## src/rtl/control_loop_cmd_initiator_pkg.sv

```systemverilog
// Shared control-loop command codes plus the state type of the command initiator.
package control_loop_cmd_initiator_pkg;

    localparam int unsigned CMD_WID = 8;

    localparam logic [CMD_WID-1:0] CMD_NOOP   = 8'h00;
    localparam logic [CMD_WID-1:0] CMD_STATUS = 8'h01;
    localparam logic [CMD_WID-1:0] CMD_SETPT  = 8'h02;
    localparam logic [CMD_WID-1:0] CMD_P      = 8'h03;
    localparam logic [CMD_WID-1:0] CMD_I      = 8'h04;
    localparam logic [CMD_WID-1:0] CMD_DELAY  = 8'h05;
    localparam logic [CMD_WID-1:0] CMD_ERR    = 8'h06;
    localparam logic [CMD_WID-1:0] CMD_Z      = 8'h07;
    localparam logic [CMD_WID-1:0] CMD_CYCLES = 8'h08;
    localparam logic [CMD_WID-1:0] WRITE_BIT  = 8'h80;

    typedef enum logic [1:0] {
        ST_IDLE,
        ST_WAIT_ACK,
        ST_WAIT_RELEASE
    } init_state_t;

endpackage

```

## src/rtl/control_loop_cmd_initiator.sv

```systemverilog
// Initiator for the control loop's four-phase start_cmd/finish_cmd command handshake,
// with a per-phase timeout that turns a stuck command into an error response.
module control_loop_cmd_initiator
    import control_loop_cmd_initiator_pkg::*;
#(
    parameter int unsigned CMD_WID     = 8,
    parameter int unsigned DATA_WID    = 64,
    parameter int unsigned TIMEOUT     = 1000000,
    parameter int unsigned TIMEOUT_WID = 20
) (
    input  logic                clk,
    input  logic                rst,

    input  logic                req_valid,
    output logic                req_ready,
    input  logic [CMD_WID-1:0]  req_cmd,
    input  logic [DATA_WID-1:0] req_data,

    output logic                resp_valid,
    output logic [DATA_WID-1:0] resp_data,
    output logic                resp_err,

    output logic [CMD_WID-1:0]  cmd,
    output logic [DATA_WID-1:0] word_in,
    input  logic [DATA_WID-1:0] word_out,
    output logic                start_cmd,
    input  logic                finish_cmd
);

    localparam logic [TIMEOUT_WID-1:0] TIMER_LAST = TIMEOUT_WID'(TIMEOUT - 1);

    init_state_t            state;
    logic [TIMEOUT_WID-1:0] timer;

    assign req_ready = (state == ST_IDLE);

    always_ff @(posedge clk) begin
        if (rst) begin
            state      <= ST_IDLE;
            start_cmd  <= 1'b0;
            cmd        <= '0;
            word_in    <= '0;
            resp_valid <= 1'b0;
            resp_data  <= '0;
            resp_err   <= 1'b0;
            timer      <= '0;
        end else begin
            resp_valid <= 1'b0;
            case (state)
                ST_IDLE: begin
                    // A stale finish_cmd here is not guarded: WAIT_ACK will ack at once.
                    if (req_valid) begin
                        cmd       <= req_cmd;
                        word_in   <= req_data;
                        start_cmd <= 1'b1;
                        timer     <= '0;
                        state     <= ST_WAIT_ACK;
                    end
                end

                ST_WAIT_ACK: begin
                    if (finish_cmd) begin
                        resp_data <= word_out;
                        resp_err  <= 1'b0;
                        start_cmd <= 1'b0;
                        timer     <= '0;
                        state     <= ST_WAIT_RELEASE;
                    end else if (timer == TIMER_LAST) begin
                        resp_data <= '0;
                        resp_err  <= 1'b1;
                        start_cmd <= 1'b0;
                        timer     <= '0;
                        state     <= ST_WAIT_RELEASE;
                    end else begin
                        timer <= timer + 1'b1;
                    end
                end

                ST_WAIT_RELEASE: begin
                    if (!finish_cmd) begin
                        resp_valid <= 1'b1;
                        state      <= ST_IDLE;
                    end else if (timer == TIMER_LAST) begin
                        resp_err   <= 1'b1;
                        resp_data  <= '0;
                        resp_valid <= 1'b1;
                        state      <= ST_IDLE;
                    end else begin
                        timer <= timer + 1'b1;
                    end
                end

                default: begin
                    start_cmd <= 1'b0;
                    state     <= ST_IDLE;
                end
            endcase
        end
    end

endmodule

```

## config.mk

```make
export PLATFORM = ihp-sg13g2
export DESIGN_NAME = control_loop_cmd_initiator
export DESIGN_NICKNAME = d
export VERILOG_FILES = /design/src/rtl/control_loop_cmd_initiator_pkg.sv /design/src/rtl/control_loop_cmd_initiator.sv
export SDC_FILE = /design/constraint.sdc
export NUM_CORES = 1
export LEC_CHECK = 0
export ABC_CLOCK_PERIOD_IN_PS = 1900
export BUFFER_PORTS_ARGS = -buffer_cell sg13g2_buf_4
export CAP_MARGIN = 10
export CORE_MARGIN = 24
export CORE_UTILIZATION = 55
export DETAILED_ROUTE_END_ITERATION = 8
export PLACE_DENSITY = 0.92
export SLEW_MARGIN = 40
export SYNTH_ARGS = -nofsm -noshare
export SYNTH_HDL_FRONTEND = slang
export SYNTH_SLANG_ARGS = --single-unit
export TNS_END_PERCENT = 100
```

## constraint.sdc

```tcl
create_clock -name clk -period 1.9 [get_ports clk]
set_input_delay 0.285 -clock clk [delete_from_list [all_inputs] [get_ports clk]]
set_output_delay 0.285 -clock clk [all_outputs]
set_load 0.1 [all_outputs]
```

## Word level (Yosys, flattened, before mapping)

Cells that the tools add are included.

- Bits in registers: 161
- Logic and storage cells: 53

- $add $sub $neg: 1
- Equality and inequality tests: 8
- Muxes and demuxes: 26
- Bitwise gates (word level): 1
- Reduce and logical (&&, ||, !) cells: 9

Operators with widths:

| operator | count |
|---|---|
| two-way mux 64 bit | 3 |
| one-hot mux 64 bit (2 select lines) | 1 |
| two-way mux 20 bit | 5 |
| one-hot mux 20 bit (3 select lines) | 1 |
| adder 20 x 1 -> 20 bit (second input constant) | 1 |
| == test 20 bit (second input constant) | 1 |
| two-way mux 2 bit | 5 |
| two-way mux 1 bit | 8 |
| != test 2 bit (second input constant) | 3 |
| != test 3 bit (second input constant) | 2 |
| one-hot mux 2 bit (3 select lines) | 1 |
| AND reduction 3 bit | 2 |
| AND reduction 2 bit | 2 |
| AND reduction 4 bit | 1 |
| one-hot mux 1 bit (3 select lines) | 1 |
| nonzero test 3 bit | 1 |
| == test 2 x 1 -> 1 bit (second input constant) | 1 |
| == test 2 bit (second input constant) | 1 |
| zero test 2 bit | 1 |
| one-hot mux 1 bit (2 select lines) | 1 |
| nonzero test 2 bit | 1 |
| OR reduction 2 bit | 1 |
| NOT 1 bit | 1 |

## Depth between registers and ports, before layout

Gate-level depths: netlist (run 1).

- Word-level depth: 4
- Gate-level depth with buffers: 8
- Gate-level depth less buffers: 5

## Least setup slack after synthesis (run 1)

Ideal clock, no wire load.

- Path type: register to register
- From: reg state[1]
- To: reg cmd[0]
- Arrival: 1.550 ns
- Setup slack: 0.224 ns
- Stages on the path, launching flop included: 8
- Path buffers: 3
- Cells stage by stage: dfrbpq_1 buf_2 nor2_1 and2_1 buf_2 buf_1 nand2_1 a21oi_1

- Longest elaborated chain between the ends: 2

RTL lines:

| element | RTL line | source |
|---|---|---|
| start, declared | control_loop_cmd_initiator.sv:32 | `init_state_t state;` |
| start signal, assigned | control_loop_cmd_initiator.sv:39 | `state <= ST_IDLE;` |
| start signal, assigned | control_loop_cmd_initiator.sv:57 | `state <= ST_WAIT_ACK;` |
| start signal, assigned | control_loop_cmd_initiator.sv:67 | `state <= ST_WAIT_RELEASE;` |
| zero test 2 bit | - |  |
| via req_ready | control_loop_cmd_initiator.sv:15 | `output logic req_ready,` |
| AND reduction 2 bit (no source line) | - |  |
| end signal, assigned | control_loop_cmd_initiator.sv:53 | `cmd <= req_cmd;` |
| end, declared | control_loop_cmd_initiator.sv:23 | `output logic [CMD_WID-1:0] cmd,` |

The timed path passes the listed nets, and every way through them passes these cells.
A chain may end at the register's enable or synchronous reset.

## Worst setup path after layout (run 1)

- From: reg state[0]
- To: reg resp_data[26]

- Longest elaborated chain between the ends: 3
- Elaborated cells on any way between the ends: 6

RTL lines:

| element | RTL line | source |
|---|---|---|
| == test 2 bit or == test 2 x 1 -> 1 bit (tied branches) | control_loop_cmd_initiator.sv:49 | `case (state)` |
| != test 2 bit (no source line) or nonzero test 2 bit (tied branches) | - |  |
| AND reduction 2 bit (no source line) | - |  |
| end signal, assigned | control_loop_cmd_initiator.sv:63 | `resp_data <= word_out;` |
| end, declared | control_loop_cmd_initiator.sv:20 | `output logic [DATA_WID-1:0] resp_data,` |

Several ways; a longest one is shown, not always the timed one.

==> results of run 1 <==
==> cell usage after synthesis (all sizes together) <==
| cell | number |
|---|---|
| dfrbpq | 161 |
| nand2 | 154 |
| a21oi | 80 |
| o21ai | 78 |
| inv | 77 |
| buf | 73 |
| a221oi | 67 |
| nor2 | 24 |
| nor3 | 12 |
| nand4 | 11 |
| nand3 | 9 |
| nand2b | 7 |
| or3 | 7 |
| and2 | 6 |
| nor4 | 6 |
| mux2 | 5 |
| and3 | 3 |
| nor2b | 3 |
| or2 | 3 |
| xnor2 | 3 |
| and4 | 2 |
| xor2 | 2 |
| a22oi | 1 |
| nand3b | 1 |
| tiehi | 1 |
==> power by group <==
part           switching (mW)  internal [mW]  total (mW)
registers              0.0749           4.82        4.89
logic                    1.04          0.438        1.48
clock network            1.16           2.50        3.66
==> layer usage <==
layer	vias up	share of wire	track usage
Metal1	3747	-	-
Metal2	4016	0.54	0.383
Metal3	506	0.38	0.182
Metal4	8	0.077	0.0131
Metal5	-	0.00078	0
==> registers in the layout, summed over array words and instances (netlist names) <==
name	cells
timer	20
word_in	64
resp_data	64
state	2
resp_valid	1
start_cmd	1
cmd	8
resp_err	1
==> stage by stage <==
step | utilization | area [um2] | hold WS (ns)
after detailed placement | 0.797 | 18900 | 0.284
after global placement | 0.797 | 18900 | 0.284
final | 0.861 | 20400 | 0.0675
after floorplan | - | 14700 | 0.284
after global routing | 0.861 | 20400 | 0.0482
after CTS | 0.861 | 20400 | 0.0588
==> path summary, 6_finish.rpt <==
kind                   endpoint  startpoint  slack (ns)
setup reg to reg  resp_data[26]    state[0]        0.13
hold reg to reg          cmd[4]      cmd[4]        0.30
hold / removal         timer[9]         rst        0.07
setup / recovery  resp_data[26]    state[0]        0.13
==> logic make-up (layout without fill, tap and decap cells) <==
family,count (synthesis),after routing
buf+inv,150,509
mux,5,5
simple gates,248,248
compound gates,226,226
other cells,1,161
xor+xnor,5,5
flops,161,161
==> cell type report <==
| class | count | area share |
|---|---|---|
| clock buffers | 49 | 0.0736 |
| repair buffers | 382 | 0.237 |
| multi-input cells | 484 | 0.226 |
| clock inverters | 1 | 0.000266 |
| inverters | 77 | 0.0205 |
| tie cells | 161 | 0.0572 |
| flip-flops and latches | 161 | 0.386 |
==> out/summary.json, run 1 <==
{
  "synthDominantAreaCellType": {"value": "sg13g2_dfrbpq_1"},
  "mux_contribution_to_synthesized_area": {"value": 0.00668},
  "clk_path_buf_depth": {"value": 3},
  "number_of_tap_cells_inserted": {"value": 0},
  "cts_root_buffer": {"value": "sg13g2_buf_8"},
  "min_path_cells": {"value": 2},
  "synth_simple_gate_area_share": {"value": 0.149},
  "design.final.nets": {"value": 1456},
  "worst_r2r_path_depth": {"value": 7},
  "leakagePower": {"value": 421, "unit": "nW"},
  "worst-path-max-fanout": {"value": 7},
  "startpoint_type": {"value": "register"},
  "layout.cells.most_common": {"value": "sg13g2_buf_4"},
  "cp.arrival": {"value": 2.00, "unit": "ns"},
  "crit_family": {"value": "simple AND/OR/NAND/NOR gates"},
  "tritoncts": {"value": "done"},
  "dpl.hpwl": {"value": 31100, "unit": "um"},
  "syn_to_final_growth": {"value": 50.4, "unit": "%"},
  "max_clock_freq": {"value": 0.565, "unit": "GHz"},
  "postRouteWirelength": {"value": 44700, "unit": "um"},
  "die_width": {"value": 205, "unit": "um"},
  "clkSinkCount": {"value": 161},
  "yosys.area_share.xor_xnor": {"value": 0.00534},
  "antenna_left": {"value": 0},
  "syn-cell-area": {"value": 0.0136, "unit": "mm2"},
  "failing_checks": {"value": "fanout limit"},
  "total_metal4_wirelength_after_detailed_routing": {"value": 3440, "unit": "um"},
  "synth_comb_area_leader": {"value": "compound AO/OA/AOI/OAI gates"},
  "yosysSeqAreaShare": {"value": 0.581},
  "place_inst": {"value": 1265},
  "final_cell_mix": {"value": "283 x sg13g2_buf_4, 161 x sg13g2_dfrbpq_1, 161 x sg13g2_tiehi, 154 x sg13g2_nand2_1, 93 x sg13g2_buf_1"},
  "timing.setup.critical_path_class": {"value": "register to register"},
  "finalHoldViolCount": {"value": 0},
  "vias_per_cell": {"value": 6.29},
  "setup_viol": {"value": 0},
  "slew-limit-headroom": {"value": 0.811},
  "post_cts.resized_instances": {"value": 0},
  "rsz0062_at_grt": {"value": "false"},
  "rows": {"value": 40},
  "multiInputGateArea": {"value": 0.00461, "unit": "mm2"},
  "drv_fanout": {"value": 1},
  "core_area": {"value": 0.0237, "unit": "mm2"},
  "total_power": {"value": 10.0, "unit": "mW"},
  "cp_peak_stage_delay": {"value": 0.45, "unit": "ns"},
  "tritoncts.num_buffers": {"value": 49},
  "drive_gt1_frac": {"value": 0.259},
  "drv.max_cap_violation_count": {"value": 0},
  "post_layout_nonfiller_instances": {"value": 1315},
  "status": {"value": "finished with violations"},
  "grt_max_degree": {"value": 17},
  "area_fraction_in_compound_gates_after_synthesis": {"value": 0.178},
  "grt_util_all_layers": {"value": 0.139},
  "cts.htree.levels": {"value": 5},
  "worst_setup_slack_after_placement": {"value": 0.260, "unit": "ns"},
  "min_path_type": {"value": "primary input to register"},
  "ys_top_cells_by_area": {"value": "sg13g2_dfrbpq_1 58%, sg13g2_nand2_1 8.2%, sg13g2_a221oi_1 7.2%"},
  "syn-mean-instance-area": {"value": 17.1, "unit": "um2"},
  "ys_seq_elements": {"value": 161},
  "design.portCount": {"value": 280},
  "metal3WireLength": {"value": 17000, "unit": "um"},
  "cp.depth": {"value": 7},
  "cts_setup_buffers": {"value": 0},
  "ys.warnings.count": {"value": 1},
  "critical_path.slowest_cell": {"value": "sg13g2_nand4_1"},
  "cts.hold.buffers_added": {"value": 0},
  "drt_iter0_drc": {"value": 840},
  "initial_core_utilization": {"value": 0.572},
  "firstDrtPassIters": {"value": 6},
  "gr-total-overflow": {"value": 0},
  "final_period_minus_worst_setup_slack": {"value": 1.77, "unit": "ns"},
  "place.port_buffers": {"value": 279},
  "vias_after_detailed_routing": {"value": 8277},
  "globalplace.congestion": {"value": 0.624},
  "worstPathCellList": {"value": "nand2b_1 > nand2_1 > nand4_1 > buf_4 > buf_2 > o21ai_1 > a221oi_1"},
  "vdd_ir_drop_max": {"value": 0.00628, "unit": "V"},
  "die_h": {"value": 205, "unit": "um"},
  "worst_ep_required_time": {"value": 2.13, "unit": "ns"},
  "drc": {"value": 0},
  "yosysUniqueCellTypes": {"value": 31},
  "syn-instance-count": {"value": 796},
  "seqCellArea": {"value": 0.00789, "unit": "mm2"},
  "power-per-cell-area": {"value": 491, "unit": "mW/mm2"},
  "antenna_found_initial": {"value": 0},
  "timing.critical_path.buf_inv": {"value": 2},
  "grt_pass1_vias": {"value": 7875},
  "insertedDiodeCount": {"value": 0},
  "final.setup_skew": {"value": 0.00668, "unit": "ns"},
  "floorplan.die_area": {"value": 0.0421, "unit": "mm2"},
  "clk_pin_slew": {"value": 0.03, "unit": "ns"},
  "finalSetupTns": {"value": 0, "unit": "ns"},
  "timing.final.crit_share": {"value": 0.932},
  "critical_path.endpoint_type": {"value": "register"},
  "num-fill-cells": {"value": 685},
  "drt_wl_cell": {"value": 34.0, "unit": "um"},
  "worstSkewPairLatency": {"value": 0.37, "unit": "ns"},
  "metal2_length": {"value": 24300, "unit": "um"},
  "postLayoutSetupSlackWorst": {"value": 0.130, "unit": "ns"},
  "yosysTopAreaCellShare": {"value": 0.581},
  "grt_pass1_wl": {"value": 64900, "unit": "um"},
  "max_slew.worst_pin.slew": {"value": 0.474, "unit": "ns"},
  "final-max-slew-violation-count": {"value": 0}
}
(Power assumes the default switching activity.)
==> run 2, diff against run 1 <==
--- a/config.mk
+++ b/config.mk
@@ -9,9 +9,9 @@
 export BUFFER_PORTS_ARGS = -buffer_cell sg13g2_buf_4
 export CAP_MARGIN = 10
 export CORE_MARGIN = 24
-export CORE_UTILIZATION = 55
+export CORE_UTILIZATION = 40
 export DETAILED_ROUTE_END_ITERATION = 8
-export PLACE_DENSITY = 0.92
+export PLACE_DENSITY = 0.71
 export SLEW_MARGIN = 40
 export SYNTH_ARGS = -nofsm -noshare
 export SYNTH_HDL_FRONTEND = slang
==> out/summary.json, run 2 (same netlist as run 1, synthesis figures left out) <==
{
  "finalHoldViolCount": {"value": 0},
  "timing.setup.critical_path_class": {"value": "register to register"},
  "number_of_tap_cells_inserted": {"value": 0},
  "die_h": {"value": 232, "unit": "um"},
  "grt_util_all_layers": {"value": 0.0900},
  "initial_core_utilization": {"value": 0.407},
  "cts.hold.buffers_added": {"value": 0},
  "tritoncts": {"value": "done"},
  "drv_fanout": {"value": 1},
  "startpoint_type": {"value": "register"},
  "tritoncts.num_buffers": {"value": 49},
  "globalplace.congestion": {"value": 0.595},
  "clk_path_buf_depth": {"value": 3},
  "cts_setup_buffers": {"value": 0},
  "post_cts.resized_instances": {"value": 0},
  "vias_after_detailed_routing": {"value": 7214},
  "final_cell_mix": {"value": "280 x sg13g2_buf_4, 161 x sg13g2_dfrbpq_1, 161 x sg13g2_tiehi, 154 x sg13g2_nand2_1, 99 x sg13g2_buf_1"},
  "design.final.nets": {"value": 1457},
  "worst-path-max-fanout": {"value": 8},
  "rows": {"value": 48},
  "drt_iter0_drc": {"value": 392},
  "multiInputGateArea": {"value": 0.00461, "unit": "mm2"},
  "setup_viol": {"value": 0},
  "p_switching": {"value": 2.17, "unit": "mW"},
  "die_width": {"value": 232, "unit": "um"},
  "leakagePower": {"value": 969, "unit": "nW"},
  "clk_pin_slew": {"value": 0.03, "unit": "ns"},
  "critical_path.endpoint_type": {"value": "register"},
  "grt_max_degree": {"value": 17},
  "cp.arrival": {"value": 1.84, "unit": "ns"},
  "total_power": {"value": 9.93, "unit": "mW"},
  "final.setup_skew": {"value": 0.0107, "unit": "ns"},
  "seqCellArea": {"value": 0.00789, "unit": "mm2"},
  "antenna_left": {"value": 0},
  "cellInternalPower": {"value": 7.76, "unit": "mW"},
  "grt_pass1_vias": {"value": 7400},
  "antenna_found_initial": {"value": 0},
  "place.port_buffers": {"value": 279},
  "drv.max_cap_violation_count": {"value": 0},
  "rsz0062_at_grt": {"value": "false"},
  "top_regs": {"value": "resp_data: 64 flops, word_in: 64 flops, timer: 20 flops"},
  "place_inst": {"value": 1266},
  "vias_per_cell": {"value": 5.48},
  "post-route-cell-area": {"value": 0.0204, "unit": "mm2"},
  "layout.cells.most_common": {"value": "sg13g2_buf_4"},
  "status": {"value": "finished with violations"},
  "core_area": {"value": 0.0334, "unit": "mm2"},
  "seq_power_share": {"value": 0.492},
  "max_slew.worst_pin.slew": {"value": 0.369, "unit": "ns"},
  "syn_to_final_growth": {"value": 50.3, "unit": "%"},
  "grt_pass1_wl": {"value": 55200, "unit": "um"},
  "design.portCount": {"value": 280},
  "post_layout_nonfiller_instances": {"value": 1316},
  "cts_root_buffer": {"value": "sg13g2_buf_8"},
  "firstDrtPassIters": {"value": 5},
  "failing_checks": {"value": "fanout limit"},
  "insertedDiodeCount": {"value": 0},
  "worstSkewPairLatency": {"value": 0.37, "unit": "ns"},
  "postRouteWirelength": {"value": 36700, "unit": "um"},
  "drive_gt1_frac": {"value": 0.255},
  "vdd_ir_drop_max": {"value": 0.00775, "unit": "V"},
  "timing.final.crit_share": {"value": 0.846},
  "power_frac_comb": {"value": 0.143},
  "power-per-cell-area": {"value": 486, "unit": "mW/mm2"},
  "worst_ep_required_time": {"value": 2.13, "unit": "ns"},
  "final_period_minus_worst_setup_slack": {"value": 1.61, "unit": "ns"},
  "gr-total-overflow": {"value": 0},
  "min_path_type": {"value": "primary input to register"},
  "slew-limit-headroom": {"value": 0.853},
  "final.hold.worst_slack": {"value": 0.0783, "unit": "ns"},
  "power.switching_fraction": {"value": 0.219},
  "max_clock_freq": {"value": 0.622, "unit": "GHz"},
  "final-max-slew-violation-count": {"value": 0},
  "dpl.hpwl": {"value": 30700, "unit": "um"},
  "cts.htree.levels": {"value": 5},
  "finalSetupTns": {"value": 0, "unit": "ns"},
  "drc": {"value": 0},
  "floorplan.die_area": {"value": 0.0540, "unit": "mm2"},
  "clkSinkCount": {"value": 161},
  "num-fill-cells": {"value": 1705},
  "power.share.clock": {"value": 0.365},
  "drt_wl_cell": {"value": 27.9, "unit": "um"},
  "dpl_cell_area": {"value": 0.0189, "unit": "mm2"}
}
==> run 2: cell count changes in the layout (fill, tap and decap cells not counted) <==
cell,delta
sg13g2_buf_1,+6
sg13g2_buf_2,-2
sg13g2_buf_4,-3
==> run 2: per-layer routing <==
metal,up-vias,track usage,wire length (um)
Metal2,3340,0.238,20700
Metal4,0,0.000724,815
Metal1,3751,-,-
Metal5,-,0,0
Metal3,123,0.133,15100
==> run 2: layout make-up <==
cell class | count | area share
Sequential cell | 161 | 0.386
Clock buffer | 49 | 0.0737
Inverter | 77 | 0.0205
Tie cell | 161 | 0.0572
Clock inverter | 1 | 0.000267
Timing Repair Buffer | 383 | 0.236
Multi-Input combinational cell | 484 | 0.226
==> run 2: power groups by stage <==
stage | clock, mW | sequential [mW] | combinational [mW]
5_1_grt | 3.82 | 4.90 | 1.51
4_1_cts | 3.66 | 4.88 | 1.43
3_3_place_gp | 0 | 4.92 | 1.42
2_1_floorplan | 0 | 5.49 | 0.318
6_report | 3.62 | 4.88 | 1.42
3_5_place_dp | 0 | 4.92 | 1.43
==> run 2: stage by stage <==
stage,worst slack (ns),utilization
floorplan,0.224,-
global placement,0.389,0.567
detailed placement,0.340,0.567
CTS,0.337,0.612
global route,0.192,0.612
finish,0.292,0.612
==> run 2: worst max-delay path, stage by stage, from the launching register on <==
cell and delay (ns):
sg13g2_dfrbpq_1 0.22, sg13g2_buf_1 0.19, sg13g2_nand3b_1 0.18, sg13g2_o21ai_1 0.17, sg13g2_nand4_1 0.40, sg13g2_or3_1 0.22, sg13g2_a21oi_1 0.08
==> run 2: final timing paths <==
check | start | to | slack, ns | cells past startpoint
min | req_data[4] | word_in[4] | 0.08 | 3
max reg2reg | state[1] | timer[15] | 0.29 | 6
min reg2reg | resp_err | resp_err | 0.29 | 2
max | state[1] | timer[15] | 0.29 | 6
==> run 3, diff against run 2 <==
--- a/config.mk
+++ b/config.mk
@@ -5,7 +5,7 @@
 export SDC_FILE = /design/constraint.sdc
 export NUM_CORES = 1
 export LEC_CHECK = 0
-export ABC_CLOCK_PERIOD_IN_PS = 1900
+export ABC_CLOCK_PERIOD_IN_PS = 1500
 export BUFFER_PORTS_ARGS = -buffer_cell sg13g2_buf_4
 export CAP_MARGIN = 10
 export CORE_MARGIN = 24
==> constraint.sdc (replaced) <==
create_clock -name clk -period 1.5 [get_ports clk]
set_input_delay 0.225 -clock clk [delete_from_list [all_inputs] [get_ports clk]]
set_output_delay 0.225 -clock clk [all_outputs]
set_load 0.1 [all_outputs]
==> out/summary.json, run 3 (same netlist as run 1, synthesis figures left out) <==
{
  "final_cell_mix": {"value": "283 x sg13g2_buf_4, 161 x sg13g2_dfrbpq_1, 161 x sg13g2_tiehi, 154 x sg13g2_nand2_1, 100 x sg13g2_buf_1"},
  "drv_fanout": {"value": 1},
  "dpl.hpwl": {"value": 29700, "unit": "um"},
  "grt_util_all_layers": {"value": 0.0910},
  "power-per-cell-area": {"value": 594, "unit": "mW/mm2"},
  "setup_viol": {"value": 0},
  "max_clock_freq": {"value": 0.710, "unit": "GHz"},
  "setup.reg_to_reg.worst_slack": {"value": 0.09, "unit": "ns"},
  "worst_setup_slack_after_placement": {"value": 0.0742, "unit": "ns"},
  "groute.layer.metal2.usage": {"value": 0.239},
  "firstDrtPassIters": {"value": 4},
  "tritoncts": {"value": "done"},
  "finalSetupTns": {"value": 0, "unit": "ns"},
  "rows": {"value": 48},
  "vias_per_cell": {"value": 5.42},
  "finalHoldViolCount": {"value": 0},
  "gr-total-overflow": {"value": 0},
  "grt-busiest-layer": {"value": "Metal2"},
  "final-max-slew-violation-count": {"value": 0},
  "core_area": {"value": 0.0334, "unit": "mm2"},
  "status": {"value": "finished with violations"},
  "syn_to_final_growth": {"value": 57.3, "unit": "%"},
  "antenna_left": {"value": 0},
  "startpoint_type": {"value": "register"},
  "cts_root_buffer": {"value": "sg13g2_buf_8"},
  "post-route-cell-area": {"value": 0.0214, "unit": "mm2"},
  "clkSinkCount": {"value": 161},
  "failing_checks": {"value": "fanout limit"},
  "postRouteWirelength": {"value": 38100, "unit": "um"},
  "globalplace.congestion": {"value": 0.608},
  "slew-limit-headroom": {"value": 0.875},
  "critical_path.endpoint_type": {"value": "register"},
  "vias_after_detailed_routing": {"value": 7453},
  "top_regs": {"value": "resp_data: 64 flops, word_in: 64 flops, timer: 20 flops"},
  "grt_pass1_wl": {"value": 55700, "unit": "um"},
  "final_period_minus_worst_setup_slack": {"value": 1.41, "unit": "ns"},
  "design.final.nets": {"value": 1515},
  "worst_ep_required_time": {"value": 1.74, "unit": "ns"},
  "die_width": {"value": 232, "unit": "um"},
  "layout.cells.most_common": {"value": "sg13g2_buf_4"},
  "worst-path-max-fanout": {"value": 7},
  "drv.max_cap_violation_count": {"value": 0},
  "worstSkewPairLatency": {"value": 0.38, "unit": "ns"},
  "grt_max_degree": {"value": 17},
  "drt_wl_cell": {"value": 27.8, "unit": "um"},
  "die_h": {"value": 232, "unit": "um"},
  "startpoint": {"value": "timer[7]"},
  "antenna_found_initial": {"value": 0},
  "drt_iter0_drc": {"value": 389},
  "cp.arrival": {"value": 1.65, "unit": "ns"},
  "drive_gt1_frac": {"value": 0.255},
  "clk_path_buf_depth": {"value": 3},
  "clk_pin_slew": {"value": 0.03, "unit": "ns"},
  "min_path_type": {"value": "primary input to register"},
  "max_slew.worst_pin.slew": {"value": 0.314, "unit": "ns"},
  "post_cts.resized_instances": {"value": 0},
  "drc": {"value": 0},
  "tritoncts.num_buffers": {"value": 49},
  "dpl_cell_area": {"value": 0.0191, "unit": "mm2"},
  "cts.htree.levels": {"value": 5},
  "insertedDiodeCount": {"value": 0},
  "hold_start": {"value": "req_data[58]"},
  "gr-usage-metal3": {"value": 0.136},
  "final.hold.worst_slack": {"value": 0.0300, "unit": "ns"},
  "rsz0062_at_grt": {"value": "false"},
  "final.setup_skew": {"value": 0.0175, "unit": "ns"},
  "place.port_buffers": {"value": 279},
  "floorplan.die_area": {"value": 0.0540, "unit": "mm2"},
  "number_of_tap_cells_inserted": {"value": 0},
  "timing.setup.critical_path_class": {"value": "register to register"},
  "num-fill-cells": {"value": 1584},
  "leakagePower": {"value": 940, "unit": "nW"},
  "design.portCount": {"value": 280},
  "initial_core_utilization": {"value": 0.407},
  "total_power": {"value": 12.7, "unit": "mW"},
  "vdd_ir_drop_max": {"value": 0.0133, "unit": "V"},
  "timing.final.crit_share": {"value": 0.939},
  "grt_util_metal4": {"value": 0},
  "postLayoutSetupSlackWorst": {"value": 0.0920, "unit": "ns"},
  "worstReg2RegStart": {"value": "timer[7]"},
  "grt_pass1_vias": {"value": 7536}
}
## run 3: report_power, final
| part | total, mW | switching (mW) | internal, mW |
|---|---|---|---|
| Clock | 4.58 | 1.41 | 3.16 |
| Sequential | 6.19 | 0.0835 | 6.11 |
| Combinational | 1.92 | 1.27 | 0.650 |
| Total | 12.7 | 2.77 | 9.92 |
## run 3: per-layer routing
metal,up-vias,wire [um]
Metal1,3867,-
Metal2,3436,21600
Metal3,150,15700
Metal4,0,878
Metal5,-,0
## run 3: layout make-up
class                           count  area (um2)  share of cell area
Sequential cell                   161        7890               0.369
Timing Repair Buffer              441        5770               0.270
Multi-Input combinational cell    484        4610               0.216
Clock buffer                       49        1500              0.0704
Tie cell                          161        1170              0.0547
Inverter                           77         419              0.0196
Clock inverter                      1        5.44            0.000255
## run 3: timing repair
item / in CTS / in global routing
setup buffers: 0 / 3
endpoints found under the hold margin: 29 / 15
hold buffers: 29 / 15
endpoints found under the setup margin: 0 / 15
## run 3: worst paths after layout
check,depth (start not counted),endpoint
setup / recovery,8,resp_data[8]
hold / removal,3,word_in[58]
setup reg to reg,8,resp_data[8]
hold reg to reg,2,resp_err
## run 3: worst max-delay path: stages, from the launching register on
cell and delay, ns:
sg13g2_dfrbpq_1 0.22, sg13g2_nor4_1 0.17, sg13g2_and3_1 0.17, sg13g2_nand4_1 0.15
sg13g2_buf_2 0.16, sg13g2_buf_1 0.12, sg13g2_buf_1 0.14, sg13g2_o21ai_1 0.06
sg13g2_a221oi_1 0.08
## run 3: metrics by stage
step / util / instances
5_1_grt: 0.641 / 1374
3_5_place_dp: 0.573 / 1277
2_1_floorplan: - / 956
6_report: 0.641 / 1374
3_3_place_gp: 0.573 / 1277
4_1_cts: 0.633 / 1356
